`config.mk`:
```
export PLATFORM = ihp-sg13g2
export DESIGN_NAME = bin_log_scaler
export DESIGN_NICKNAME = d
export VERILOG_FILES = /design/src/rtl/bin_log_scaler.sv
export SDC_FILE = /design/constraint.sdc
export NUM_CORES = 1
export LEC_CHECK = 0
export ABC_AREA = 0
export BUFFER_PORTS_ARGS = -buffer_cell sg13g2_buf_2
export CORE_MARGIN = 24
export CORE_UTILIZATION = 25
export DETAILED_ROUTE_END_ITERATION = 6
export SETUP_SLACK_MARGIN = 0.4
export SYNTH_ARGS = -nofsm -noshare
export SYNTH_HDL_FRONTEND = slang
export SYNTH_SLANG_ARGS = --single-unit
```
`constraint.sdc`:
```
create_clock -name clk -period 1.4 [get_ports clk]
set_input_delay 0.21 -clock clk [delete_from_list [all_inputs] [get_ports clk]]
set_output_delay 0.21 -clock clk [all_outputs]
set_load 0.005 [all_outputs]
```
`src/rtl/bin_log_scaler.sv`:
```
// Bin magnitude to 8-bit pseudo-log with noise floor, shift gain and saturation; 3-cycle pipeline.
// Optional per-bin peak-hold with linear decay: define BIN_LOG_SCALER_PEAK_HOLD_EN.
module bin_log_scaler #(
    parameter int         FREQ_BINS  = 320,
    parameter int         ADDR_W     = 9,
    parameter int         BIN_W      = 16,
    parameter logic [7:0] FLOOR      = 8'h40,
    parameter int         GAIN_SHIFT = 1,
    parameter int         DECAY      = 2
) (
    input  logic              clk,
    input  logic              reset,
    input  logic              in_valid,
    input  logic [BIN_W-1:0]  in_bin,
    input  logic [ADDR_W-1:0] in_addr,
    input  logic              in_last,
    output logic              busy,
    output logic              out_valid,
    output logic [ADDR_W-1:0] out_addr,
    output logic [7:0]        out_data,
    output logic              out_last,
    output logic [ADDR_W-1:0] frame_clips
);

    typedef enum logic {CLEAR, RUN} state_t;

`ifdef BIN_LOG_SCALER_PEAK_HOLD_EN
    localparam logic [ADDR_W:0] N_BINS  = (ADDR_W+1)'(FREQ_BINS);
    localparam logic [7:0]      DECAY_L = 8'(DECAY);
    localparam logic [ADDR_W:0] CLR_END = N_BINS;
`else
    localparam logic [ADDR_W:0] CLR_END = '0;
`endif

    // Leading-one exponent with the next four bits as mantissa, zero-padded on the right.
    function automatic logic [7:0] pseudo_log(input logic [15:0] x);
        logic [3:0]  p;
        logic [15:0] sh;
        p = 4'd0;
        for (int i = 0; i < 16; i++)
            if (x[i]) p = 4'(i);
        sh = x << (4'd15 - p);
        return {p, sh[14:11]};
    endfunction

    // Returns {clip, s}: floor subtract clamped at zero, shift gain, saturate to 8 bits.
    function automatic logic [8:0] scale_sat(input logic [7:0] lg);
        logic signed [8:0] d;
        logic [10:0]       s;
        d = $signed({1'b0, lg}) - $signed({1'b0, FLOOR});
        if (d < 0) d = '0;
        s = {3'b000, d[7:0]} << GAIN_SHIFT;
        if (s > 11'd255) return {1'b1, 8'hFF};
        else             return {1'b0, s[7:0]};
    endfunction

`ifdef BIN_LOG_SCALER_PEAK_HOLD_EN
    function automatic logic [7:0] decay_peak(input logic [7:0] p);
        return (p > DECAY_L) ? p - DECAY_L : 8'h00;
    endfunction
`endif

    state_t            state, state_nx;
    logic [ADDR_W:0]   clr_cnt, clr_cnt_nx;
    logic              accept;

    always_ff @(posedge clk) begin
        if (reset) begin
            state   <= CLEAR;
            clr_cnt <= '0;
        end else begin
            state   <= state_nx;
            clr_cnt <= clr_cnt_nx;
        end
    end

    always_comb begin
        state_nx   = state;
        clr_cnt_nx = clr_cnt;
        busy       = 1'b0;
        case (state)
            CLEAR: begin
                busy = 1'b1;
                if (clr_cnt == CLR_END) state_nx   = RUN;
                else                    clr_cnt_nx = clr_cnt + 1'b1;
            end
            default: ;
        endcase
    end

    assign accept = in_valid & ~busy;

    // Stage 1: pseudo-log
    logic              vld_p0, last_p0;
    logic [7:0]        log_p0;
    logic [ADDR_W-1:0] addr_p0;

    always_ff @(posedge clk) begin
        if (reset) vld_p0 <= 1'b0;
        else       vld_p0 <= accept;
        if (accept) begin
            log_p0  <= pseudo_log(in_bin);
            addr_p0 <= in_addr;
            last_p0 <= in_last;
        end
    end

    // Stage 2: floor, gain, saturation; peak read issued here
    logic              vld_p1, last_p1, clip_p1;
    logic [7:0]        s_p1;
    logic [ADDR_W-1:0] addr_p1;
    logic [8:0]        scaled;
    logic [7:0]        out_s3;

    assign scaled = scale_sat(log_p0);

    always_ff @(posedge clk) begin
        if (reset) vld_p1 <= 1'b0;
        else       vld_p1 <= vld_p0;
        if (vld_p0) begin
            s_p1    <= scaled[7:0];
            clip_p1 <= scaled[8];
            addr_p1 <= addr_p0;
            last_p1 <= last_p0;
        end
    end

`ifdef BIN_LOG_SCALER_PEAK_HOLD_EN
    logic [7:0] peak_ram [FREQ_BINS];
    logic [7:0] pk_p1, q_s3;
    logic       rng_p0, rng_p1, fwd;

    assign rng_p0 = {1'b0, addr_p0} < N_BINS;
    // The bin in stage 3 writes on the same edge this read samples, so bypass it.
    assign fwd    = vld_p1 & rng_p1 & (addr_p1 == addr_p0);

    always_ff @(posedge clk) begin
        if (vld_p0) begin
            rng_p1 <= rng_p0;
            if (fwd)         pk_p1 <= out_s3;
            else if (rng_p0) pk_p1 <= peak_ram[addr_p0];
            else             pk_p1 <= 8'h00;
        end
        if (state == CLEAR && clr_cnt < N_BINS)
            peak_ram[clr_cnt[ADDR_W-1:0]] <= 8'h00;
        else if (vld_p1 && rng_p1)
            peak_ram[addr_p1] <= out_s3;
    end

    assign q_s3   = decay_peak(pk_p1);
    assign out_s3 = (rng_p1 && q_s3 > s_p1) ? q_s3 : s_p1;
`else
    assign out_s3 = s_p1;
`endif

    // Stage 3: output register, peak write-back and clip accounting
    logic [ADDR_W-1:0] clip_cnt, clip_inc;

    assign clip_inc = (clip_p1 && clip_cnt != '1) ? clip_cnt + 1'b1 : clip_cnt;

    always_ff @(posedge clk) begin
        if (reset) begin
            out_valid   <= 1'b0;
            out_last    <= 1'b0;
            out_addr    <= '0;
            out_data    <= 8'h00;
            frame_clips <= '0;
            clip_cnt    <= '0;
        end else begin
            out_valid <= vld_p1;
            out_last  <= vld_p1 & last_p1;
            if (vld_p1) begin
                out_addr <= addr_p1;
                out_data <= out_s3;
                if (last_p1) begin
                    frame_clips <= clip_inc;
                    clip_cnt    <= '0;
                end else begin
                    clip_cnt    <= clip_inc;
                end
            end
        end
    end

endmodule
```
# After elaboration in Yosys (flattened, before gate mapping)
# Index checks and enable logic that the tools add are counted.
# word_totals
mem_bits_ro	0
n_memories	0
ram_bits	0
output_inout_bits	29
reg_bits	87
elab_cells	57
latchBits	0
input_bits	29
# classes
n_bitwise	4
order_cmp	2
shifts	1
addsub	4
n_div	0
eq_ne	1
multipliers	0
muxes	23
reduce_logical	4
# ops
operator	count
two-way mux 4 bit	15
two-way mux 9 bit	3
<< shifter 16 x 4 -> 15 bit	1
adder 10 x 1 -> 10 bit (second input constant)	1
zero test 10 bit	1
adder 9 x 1 -> 9 bit (second input constant)	1
> comparator 9 x 8 -> 1 bit (second input constant)	1
< comparator 9 x 1 -> 1 bit (second input constant)	1
inequality test 9 bit (second input constant)	1
subtractor 8 x 7 -> 9 bit (second input constant)	1
two-way mux 8 bit	1
two-way mux 1 bit	4
AND reduction 2 bit	2
subtractor 4 bit (first input constant)	1
bitwise AND 1 bit	2
NOT 1 bit	2
logical AND 1 bit	1

# Longest topological paths before layout
# Gate-level depths: netlist of run 1.
# depth
depth_word	18
depth_mapped	9
depth_no_buf	7

# Worst setup path before layout of run 1
# Ideal clock, no wire load.
# synth_timing
path_type	in2reg
from	input in_bin[1]
to	register log_p0[3]
t_required_ps	1271
setup_slack_ps	108
arrival_ps	1163
n_path_buf	1
setup_time_ps	129
stages	8
path_cell_list	nor2b_2 o21ai_1 a221oi_1 nand2b_1 buf_8 mux2_1 a221oi_1 a22oi_1
# synth_between
elab_chain_cells	18
# synth_rtl
element	line_no	rtl
start, declared	14	input logic [BIN_W-1:0] in_bin,
two-way mux 1 bit	41	if (x[i]) p = 4'(i);
two-way mux 4 bit (14 in a row)	41	
two-way mux 4 bit	101	if (accept) begin
subtractor 4 bit	42	sh = x << (4'd15 - p);
<< shifter 16 x 4 -> 15 bit *	42	
end signal, assigned	102	log_p0 <= pseudo_log(in_bin);
end, declared	95	logic [7:0] log_p0;
# Mark *: on every way between the ends. The rest lies on a longest branch, timed or not. The select of a mux whose other input is x is not followed.
# A chain may end at the register's enable or synchronous reset.

# Final worst setup path of run 1
# layout_timing
from	register clip_cnt[7]
to	register frame_clips[2]
# layout_between
elab_chain_cells	3
# layout_rtl
element	line_no	rtl
start, declared	157	logic [ADDR_W-1:0] clip_cnt, clip_inc;
start signal, assigned	179	clip_cnt <= clip_inc;
inequality test 9 bit	159	assign clip_inc = (clip_p1 && clip_cnt != '1) ? clip_cnt + 1'b1 : clip_cnt;
logical AND 1 bit	159	
two-way mux 9 bit	159	
end signal, assigned	176	frame_clips <= clip_inc;
end, declared	22	output logic [ADDR_W-1:0] frame_clips
# Every way passes these cells.

==> out/results.txt, run 1 <==
R2R Path Start: clip_cnt[7]$_SDFFE_PP0P_
GRT Resource Usage Total: 3.977%
Critical path type: flop to flop
CTS tree: done
Synth Flop Type: dfrbpq_1
Via count: 3630
Violated checks: fanout limit
Multi-input logic area: 3542 um^2
Chip Height: 228.1 um
Number of global-route vias before repair: 3751
Worst r2r dst: frame_clips[2]$_SDFFE_PP0P_
Avg Cell Area, Syn: 17.52 um^2
Antenna violations before repair: 0
Peak VDD IR: 0.009679 V
Io pins: 58
Hold WC Path Type: input port to flop
Setup Skew: 0.007482 ns
Metal2 WL: 8724 um
PwrDens: 631.8 nW/um^2
Largest area contributor in the netlist: dfrbpq_1
Post-Route WL: 15380 um
Final Hold Viols: 0
Hold WS: 0.09544 ns
Tot Pwr: 6.899 mW
First-pass GRT wire length: 23690 um
Status: finished with violations
Via-to-Cell Ratio: 5.186
Post-DP HPWL: 11470 um
Area Overhead vs Synth: 34.63%
Crit path largest cell delay: 0.23 ns
Number of stages on the worst setup path: 7
R2R cell count: 7
Antenna viol nets, final: 0
GPL Wtd Cong: 0.5161
Largest net degree at the start of global routing: 17
Metal3 WL post-DR: 6308 um
FF+latch area: 4231 um^2
Mapped cell area: 8110 um^2
Worst Hold End: frame_clips[2]$_SDFFE_PP0P_
CP required: 1.58 ns
Setup TNS: 0 ns
Worst-path clk slew: 0.03 ns
CTS root buf: buf_8
Total gr overflow: 0
CTS H-tree lvls: 4
Antenna diode count: 0
Setup Viol. Count Final: 0
Max Cap Violations: 0
Rel. slew slack: 86.57%
Share of layout cells above drive strength 1: 22.14%
Longest Clk Path Bufs: 2
CP max stage cell: dfrbpq_1
Yosys cell types: 39
Die X: 228.1 um
Tapcells: 0
FP Rows: 46
Drt pass-1 iters: 4
Wire per inst: 21.97 um
Worst path cell trace: nand2_2, nor3_2, a21oi_2, and2_2, xnor2_1, o21ai_1, nor2b_1
Final-report max-slew violation count: 0
Seq/Total Area, Yosys: 51.95%
WHS Path Cells: 2
Clock Latency Late Sink: 0.29 ns
Routed length on Metal4: 348 um
RSZ-0062 raised after global routing: yes
DRC viols: 0
Area share of the largest cell type after synthesis: 51.95%
Worst path top cell family by delay: simple AND/OR/NAND/NOR gates
Total CTS buffers: 17
Hold-fix buffers at CTS: 0
CP Buf/Inv Count: 0
Achievable frequency: 893.4 MHz
CP max FO: 4
Die area: 52040 um^2
Max-fanout violation count: 1
Clock sink count: 86
P_leak: 1340 nW
Slew @ Worst Pin: 0.3368 ns
Ys Warns: 1
Tcrit/Tclk final: 79.95%
Crit path time final: 1.119 ns
Min-delay src: reset
Port bufs: 57
Core area: 31300 um^2
FF-to-FF setup slack: 0.28 ns
Syn Inst Count: 463
DRT iter0 DRCs: 146
Crit start category: flop
Synthesis-stage register bit count: 86
Nets: 721
Endpoint type of the worst setup path: flop
# fillers: 2008
Initial Util: 25.91%
Ranking of synthesized cells by area: dfrbpq_1, mux2_1, a21oi_1, nor2_1, nand2_1
Crit path arrival time: 1.30 ns
## per-layer routing
metal	vias to the layer above	GRT usage [%]	share of wire (%)
Metal5	-	0	0
Metal4	0	0	2.3
Metal3	68	6.040	41
Metal2	1541	10.31	57
Metal1	2021	-	-
## cell usage after synthesis (3+ instances only)
cell type,count
a21o_1,6
a21oi_1,47
a21oi_2,4
a221oi_1,4
a22oi_1,10
and2_1,7
buf_1,19
buf_8,6
dfrbpq_1,86
inv_1,20
mux2_1,33
nand2_1,39
nand2b_1,21
nand3_1,8
nand3b_1,3
nor2_1,51
nor2_2,4
nor2b_1,8
nor2b_2,4
nor3_1,12
o21ai_1,27
or2_1,3
or4_1,5
xnor2_1,13
xor2_1,4
## cell type report
cell class,instances,area share (%)
sequential,86,38.75
multi-input combinational,326,32.44
timing repair buffer,155,14.74
clock buffer,17,6.863
tie,86,5.716
inverter,20,0.9970
clock inverter,10,0.4985
## per-stage QoR
stage / cells / instance area [um^2] / setup WS (ns) / utilization [%]
6_report: 700 / 10920 / 0.2807 / 34.89
5_1_grt: 700 / 10920 / 0.2007 / 34.89
4_1_cts: 681 / 10510 / 0.2831 / 33.57
3_5_place_dp: 616 / 9184 / -0.03451 / 29.34
3_3_place_gp: 616 / 9184 / -0.04032 / 29.34
2_1_floorplan: 548 / 8758 / 0.1252 / -
## registers in the layout, summed over array words and instances, names as in the netlist, 7 cells and up
signal and cells:
addr_p0 9, addr_p1 9, clip_cnt 9, clr_cnt 10, frame_clips 9, log_p0 8, out_addr 9, out_data 8
out_s3 7
## cell families (layout without fill, tap and decap cells)
logic type | after synthesis | in the layout | share of synthesized area (%)
simple gates | 177 | 177 | 19.15
compound gates | 98 | 98 | 11.99
flops | 86 | 86 | 51.95
buf+inv | 50 | 202 | 5.929
mux | 34 | 34 | 7.853
xor+xnor | 17 | 17 | 3.043
other cells | 1 | 86 | 0.08949
## power by group
group	internal, mW	switching (mW)	total [mW]
Sequential	3.70	0.0992	3.80
Clock	1.73	0.787	2.52
Combinational	0.314	0.267	0.582
## repair_timing
action | 4_1_cts | 5_1_grt
cloned | 0 | 0
pin swaps | 34 | 29
gates resized for setup | 46 | 39
setup buffers | 38 | 19
setup endpoints to repair | 42 | 37
## how the worst max path moves through the flow
| stage | endpoint | start | slack [ns] |
|---|---|---|---|
| after floorplan | log_p0[3]$_DFFE_PP_ | in_bin[1] | 0.13 |
| after global placement | log_p0[3]$_DFFE_PP_ | in_bin[5] | -0.04 |
| after detailed placement | log_p0[3]$_DFFE_PP_ | in_bin[5] | -0.03 |
| after CTS | frame_clips[4]$_SDFFE_PP0P_ | clip_cnt[4]$_SDFFE_PP0P_ | 0.28 |
| after global routing | log_p0[2]$_DFFE_PP_ | in_bin[13] | 0.20 |
| final | frame_clips[2]$_SDFFE_PP0P_ | clip_cnt[7]$_SDFFE_PP0P_ | 0.28 |
## cell usage in the layout (no fill, tap or decap), types with 10 or more instances in the layout
cell / count
tiehi: 86
dfrbpq_1: 76
buf_1: 74
buf_2: 63
nor2_1: 46
a21oi_1: 42
nand2_1: 33
mux2_1: 33
inv_1: 30
o21ai_1: 27
buf_16: 22
nand2b_1: 20
xnor2_1: 13
a22oi_1: 10
dfrbpq_2: 10
(Power assumes the default switching activity.)
==> run 2: changes to the inputs <==
Clock period 1.4 ns to 1.1 ns, I/O delays scaled along.
==> run 2 against run 1 <==
Compared with the run above: cell area is 16% higher; clock power increased by 30%; the flow finishes with violations (fanout limit, setup timing); cell count rose by 17%; critical path depth up 1; flip-flop and latch count is the same; first-iteration DRC count is 4.8% higher; worst setup slack worse by 0.40 ns; count of clock-buffer cells in the layout increased by 5; highest routed layer unchanged; combinational power up 64%; clock skew barely moved; wire length increased by 8.9%; total power up 32%.
==> out/results.txt, run 2 (synthesis gave the netlist of run 1 again) <==
Status: finished with violations
Violated checks: fanout limit, setup timing
Top Metal Used: Metal4
P_leak: 1261 nW
DRT iter0 DRCs: 153
Crit path arrival time: 1.40 ns
CTS tree: done
Die X: 228.1 um
CP max stage cell: nor3_2
Clock sink count: 86
Post-Route WL: 16760 um
Hold-fix buffers at CTS: 0
DRC viols: 0
Crit path time final: 1.222 ns
Clock Latency Late Sink: 0.30 ns
Final-report max-slew violation count: 0
Core area: 31300 um^2
First-pass GRT wire length: 26200 um
WHS Path Cells: 2
Crit path largest cell delay: 0.21 ns
Tapcells: 0
Slew @ Worst Pin: 0.3343 ns
Largest net degree at the start of global routing: 17
Peak VDD IR: 0.008504 V
Via-to-Cell Ratio: 4.915
Initial Util: 25.91%
Max-fanout violation count: 1
GRT Resource Usage Total: 4.370%
Via count: 4025
CTS root buf: buf_8
Max FFs per register: 10
Min-delay src: in_addr[0]
GPL Wtd Cong: 0.5210
CP max FO: 3
Post-DP HPWL: 11790 um
CP required: 1.28 ns
Longest Clk Path Bufs: 2
Port bufs: 57
Tcrit/Tclk final: 111.0%
Drt pass-1 iters: 4
RSZ-0062 raised after global routing: yes
Final Hold Viols: 0
Crit start category: flop
Achievable frequency: 818.7 MHz
Setup WS pre-CTS: -0.2647 ns
Total CTS buffers: 17
Antenna diode count: 0
Rel. slew slack: 86.67%
Most frequent CP cell: nor3_2
Chip Height: 228.1 um
Commonest non-fill, non-tap cell in the layout: buf_1
Post-layout util: 40.30%
R2R Path Start: clip_cnt[5]$_SDFFE_PP0P_
Nets: 835
Wire per inst: 20.46 um
Max Cap Violations: 0
Die area: 52040 um^2
PwrDens: 720.5 nW/um^2
Metal3 WL post-DR: 7127 um
Setup Viol. Count Final: 17
Antenna violations before repair: 0
Multi-input logic area: 3669 um^2
Worst path cell trace: nand3_1, nor3_2, buf_1, nor3_2, and2_1, xnor2_1, o21ai_1, nor2b_1
# fillers: 1951
Most frequent cells in the layout: buf_1, tiehi, dfrbpq_1, buf_2, nor2_1
Largest Register: clr_cnt
Critical path type: flop to flop
Metal2 WL: 9402 um
Routed length on Metal4: 227 um
Worst-path clk slew: 0.03 ns
Antenna viol nets, final: 0
Critical Path Start: clip_cnt[5]$_SDFFE_PP0P_
Io pins: 58
Setup Skew: 0.007241 ns
Worst setup margin: -0.1215 ns
Endpoint type of the worst setup path: flop
Hold WC Path Type: input port to flop
Total gr overflow: 0
FF+latch area: 4246 um^2
Share of layout cells above drive strength 1: 27.47%
FP Rows: 46
CTS H-tree lvls: 4
R2R cell count: 8
Number of global-route vias before repair: 4172
Area Overhead vs Synth: 55.53%
## run 2: worst max-delay path, delay by kind of cell (launching register included)
| family | cells | cell delay (ns) |
|---|---|---|
| flip-flops | 1 | 0.18 |
| buffers and inverters | 1 | 0.13 |
| AND/OR/NAND/NOR | 5 | 0.60 |
| AO/OA/AOI/OAI | 1 | 0.10 |
| XOR/XNOR | 1 | 0.10 |
## run 2: timing repair
action                                  in CTS  in global routing
endpoints found under the setup margin     107                102
resized for setup                          108                 53
setup buffers                               72                 31
pin swaps                                   47                 50
## run 2: metrics by stage
stage	area [um^2]	TNS (ns)	total power [mW]	hold WS, ns	std cells
floorplan	8872	-0.7066	5.342	0.2625	548
global placement	9810	-1.080	5.560	0.2756	684
detailed placement	9810	-1.246	5.577	0.2766	684
CTS	11970	-0.2138	9.056	0.03818	788
global route	12610	-3.105	9.423	0.03296	819
finish	12610	-1.282	9.088	0.05852	819
## run 2: power by group
| group | internal (mW) | switching, mW |
|---|---|---|
| Combinational | 0.559 | 0.397 |
| Sequential | 4.72 | 0.140 |
| Clock | 2.25 | 1.02 |
| Total | 7.53 | 1.56 |
## run 2: path summary, 6_finish.rpt
| kind | to | slack, ns |
|---|---|---|
| worst max-delay path | frame_clips[7]$_SDFFE_PP0P_ | -0.12 |
| worst min-delay path | addr_p0[0]$_DFFE_PP_ | 0.06 |
| worst max register to register | frame_clips[7]$_SDFFE_PP0P_ | -0.12 |
| worst min register to register | log_p0[4]$_DFFE_PP_ | 0.28 |
## run 2: metal layers
metal	vias up	track usage [%]
Metal2	1727	11.04
Metal3	28	6.868
Metal5	-	0
Metal4	0	0
Metal1	2270	-
## run 2: layout make-up
cell class,instances,share of cell area [%]
Clock buffer,22,6.228
Clock inverter,10,0.4315
Inverter,20,0.9062
Multi-Input combinational cell,326,29.09
Sequential cell,86,33.66
Tie cell,86,4.948
Timing Repair Buffer,269,24.74
==> run 3: changes to the inputs <==
Clock period 1.1 ns to 1.3 ns, I/O delays scaled along.
==> run 3 against run 2 <==
Compared with the run above: the run ends with fanout limit unresolved; cell area shrank 12%; flip-flop and latch count is the same; via count shrank 8.2%; critical endpoint is now frame_clips[2]$_SDFFE_PP0P_; hold slack gained 0.017 ns.
==> out/results.txt, run 3 (synthesis gave the netlist of run 1 again) <==
Crit path arrival time: 1.36 ns
Setup Skew: 0.004239 ns
Max FFs per register: 10
Via count: 3693
R2R Path Start: clip_cnt[3]$_SDFFE_PP0P_
R2R cell count: 7
Max-fanout violation count: 1
Peak VDD IR: 0.01279 V
Slew @ Worst Pin: 0.2122 ns
GPL Wtd Cong: 0.5194
Crit path time final: 1.188 ns
Area after DPL: 9475 um^2
Share of layout cells above drive strength 1: 23.58%
Status: finished with violations
Core area: 31300 um^2
Violated checks: fanout limit
Achievable frequency: 841.5 MHz
CTS H-tree lvls: 4
CP required: 1.47 ns
Multi-input logic area: 3562 um^2
Total CTS buffers: 17
Tapcells: 0
Largest Register: clr_cnt
Max Cap Violations: 0
Worst setup margin: 0.1117 ns
Clock sink count: 86
Worst path cell trace: nand3_1, nor3_2, a21oi_2, and2_2, xnor2_1, o21ai_1, nor2b_1
FP Rows: 46
Largest net degree at the start of global routing: 17
Endpoint type of the worst setup path: flop
# fillers: 2052
Via-to-Cell Ratio: 5.122
Total gr overflow: 0
FF-to-FF setup slack: 0.11 ns
FF+latch area: 4222 um^2
Clock Latency Late Sink: 0.30 ns
Wire per inst: 21.84 um
Setup Viol. Count Final: 0
Worst Hold End: clip_cnt[3]$_SDFFE_PP0P_
Worst r2r dst: frame_clips[2]$_SDFFE_PP0P_
Min-delay src: reset
Initial Util: 25.91%
Post-DP HPWL: 11900 um
Antenna violations before repair: 0
Post-Route WL: 15750 um
Hold-fix buffers at CTS: 0
Die X: 228.1 um
CTS root buf: buf_8
Worst-path clk slew: 0.03 ns
Longest Clk Path Bufs: 2
RSZ-0062 raised after global routing: yes
Tcrit/Tclk final: 91.41%
CP max FO: 3
Final-report max-slew violation count: 0
Io pins: 58
First-pass GRT wire length: 24570 um
Nets: 742
CP max stage cell: nor3_2
DRC viols: 0
Chip Height: 228.1 um
Crit start category: flop
Port bufs: 57
GRT Resource Usage Total: 4.111%
Drt pass-1 iters: 4
Setup TNS: 0 ns
Antenna viol nets, final: 0
CTS tree: done
Die area: 52040 um^2
Final Hold Viols: 0
P_leak: 1319 nW
Antenna diode count: 0
Rel. slew slack: 91.54%
Hold WC Path Type: input port to flop
Crit path largest cell delay: 0.22 ns
WHS Path Cells: 2
Most frequent cells in the layout: tiehi, dfrbpq_1, buf_1
Area Overhead vs Synth: 36.78%
DRT iter0 DRCs: 132
Hold WS: 0.07572 ns
Commonest non-fill, non-tap cell in the layout: tiehi
Number of global-route vias before repair: 3890
PwrDens: 671.4 nW/um^2
Setup WS pre-CTS: -0.07579 ns
Cell area after layout: 11090 um^2
Critical path type: flop to flop
-- run 3: changes by cell type in the layout (fill, tap and decap cells not counted), sizes merged --
| cell | previous run | this run |
|---|---|---|
| buf | 291 | 193 |
-- run 3: per-layer routing --
layer   vias to the layer above  global-route usage, %  wire, um
Metal2                     1564                  10.36      8820
Metal3                       56                  6.398      6587
Metal4                        0                 0.1014       338
Metal1                     2073                      -         -
Metal5                        -                      0         0
-- run 3: metrics by stage --
stage,instances,util (%),power [mW]
3_5_place_dp,647,30.27,4.695
3_3_place_gp,647,30.27,4.685
2_1_floorplan,548,-,4.509
4_1_cts,702,34.18,7.482
6_report,721,35.44,7.448
5_1_grt,721,35.44,7.736
-- run 3: worst max-delay path: cells and delay by family (launching register included) --
family                    cells  cell delay [ns]
AOI/OAI and AO/OA             2             0.19
xor gates and xnor gates      1             0.09
DFF                           1             0.18
and+or+nand+nor               4             0.60
-- run 3: layout make-up --
type	count	share of cell area, %
tie cells	86	5.626
flip-flops and latches	86	38.06
clock buffers	17	6.755
multi-input cells	326	32.11
repair buffers	176	15.96
clock inverters	10	0.4907
inverters	20	0.9977
-- run 3: where the power goes --
| part | total (mW) | switching (mW) | internal [mW] |
|---|---|---|---|
| combinational | 0.630 | 0.281 | 0.349 |
| clock | 2.71 | 0.849 | 1.86 |
| sequential | 4.10 | 0.122 | 3.98 |
| total | 7.45 | 1.25 | 6.19 |
-- run 3: worst max path at each step --
stage                              from  cells after the start  slack (ns)                     endpoint
2_1_floorplan                 in_bin[1]                      8        0.04          log_p0[3]$_DFFE_PP_
3_3_place_gp                  in_bin[5]                     10       -0.07          log_p0[3]$_DFFE_PP_
3_5_place_dp                  in_bin[5]                      9       -0.08          log_p0[3]$_DFFE_PP_
4_1_cts        clip_cnt[4]$_SDFFE_PP0P_                      7        0.16  frame_clips[2]$_SDFFE_PP0P_
5_1_grt        clip_cnt[5]$_SDFFE_PP0P_                      7        0.04     clip_cnt[0]$_SDFFE_PP0P_
6_report       clip_cnt[3]$_SDFFE_PP0P_                      7        0.11  frame_clips[2]$_SDFFE_PP0P_
-- run 3: what timing repair did --
| item | CTS | global route |
|---|---|---|
| setup buffers | 28 | 19 |
| setup endpoints to repair | 49 | 63 |
| gates resized for setup | 41 | 38 |
| gates cloned | 0 | 0 |
| pin swaps | 24 | 35 |
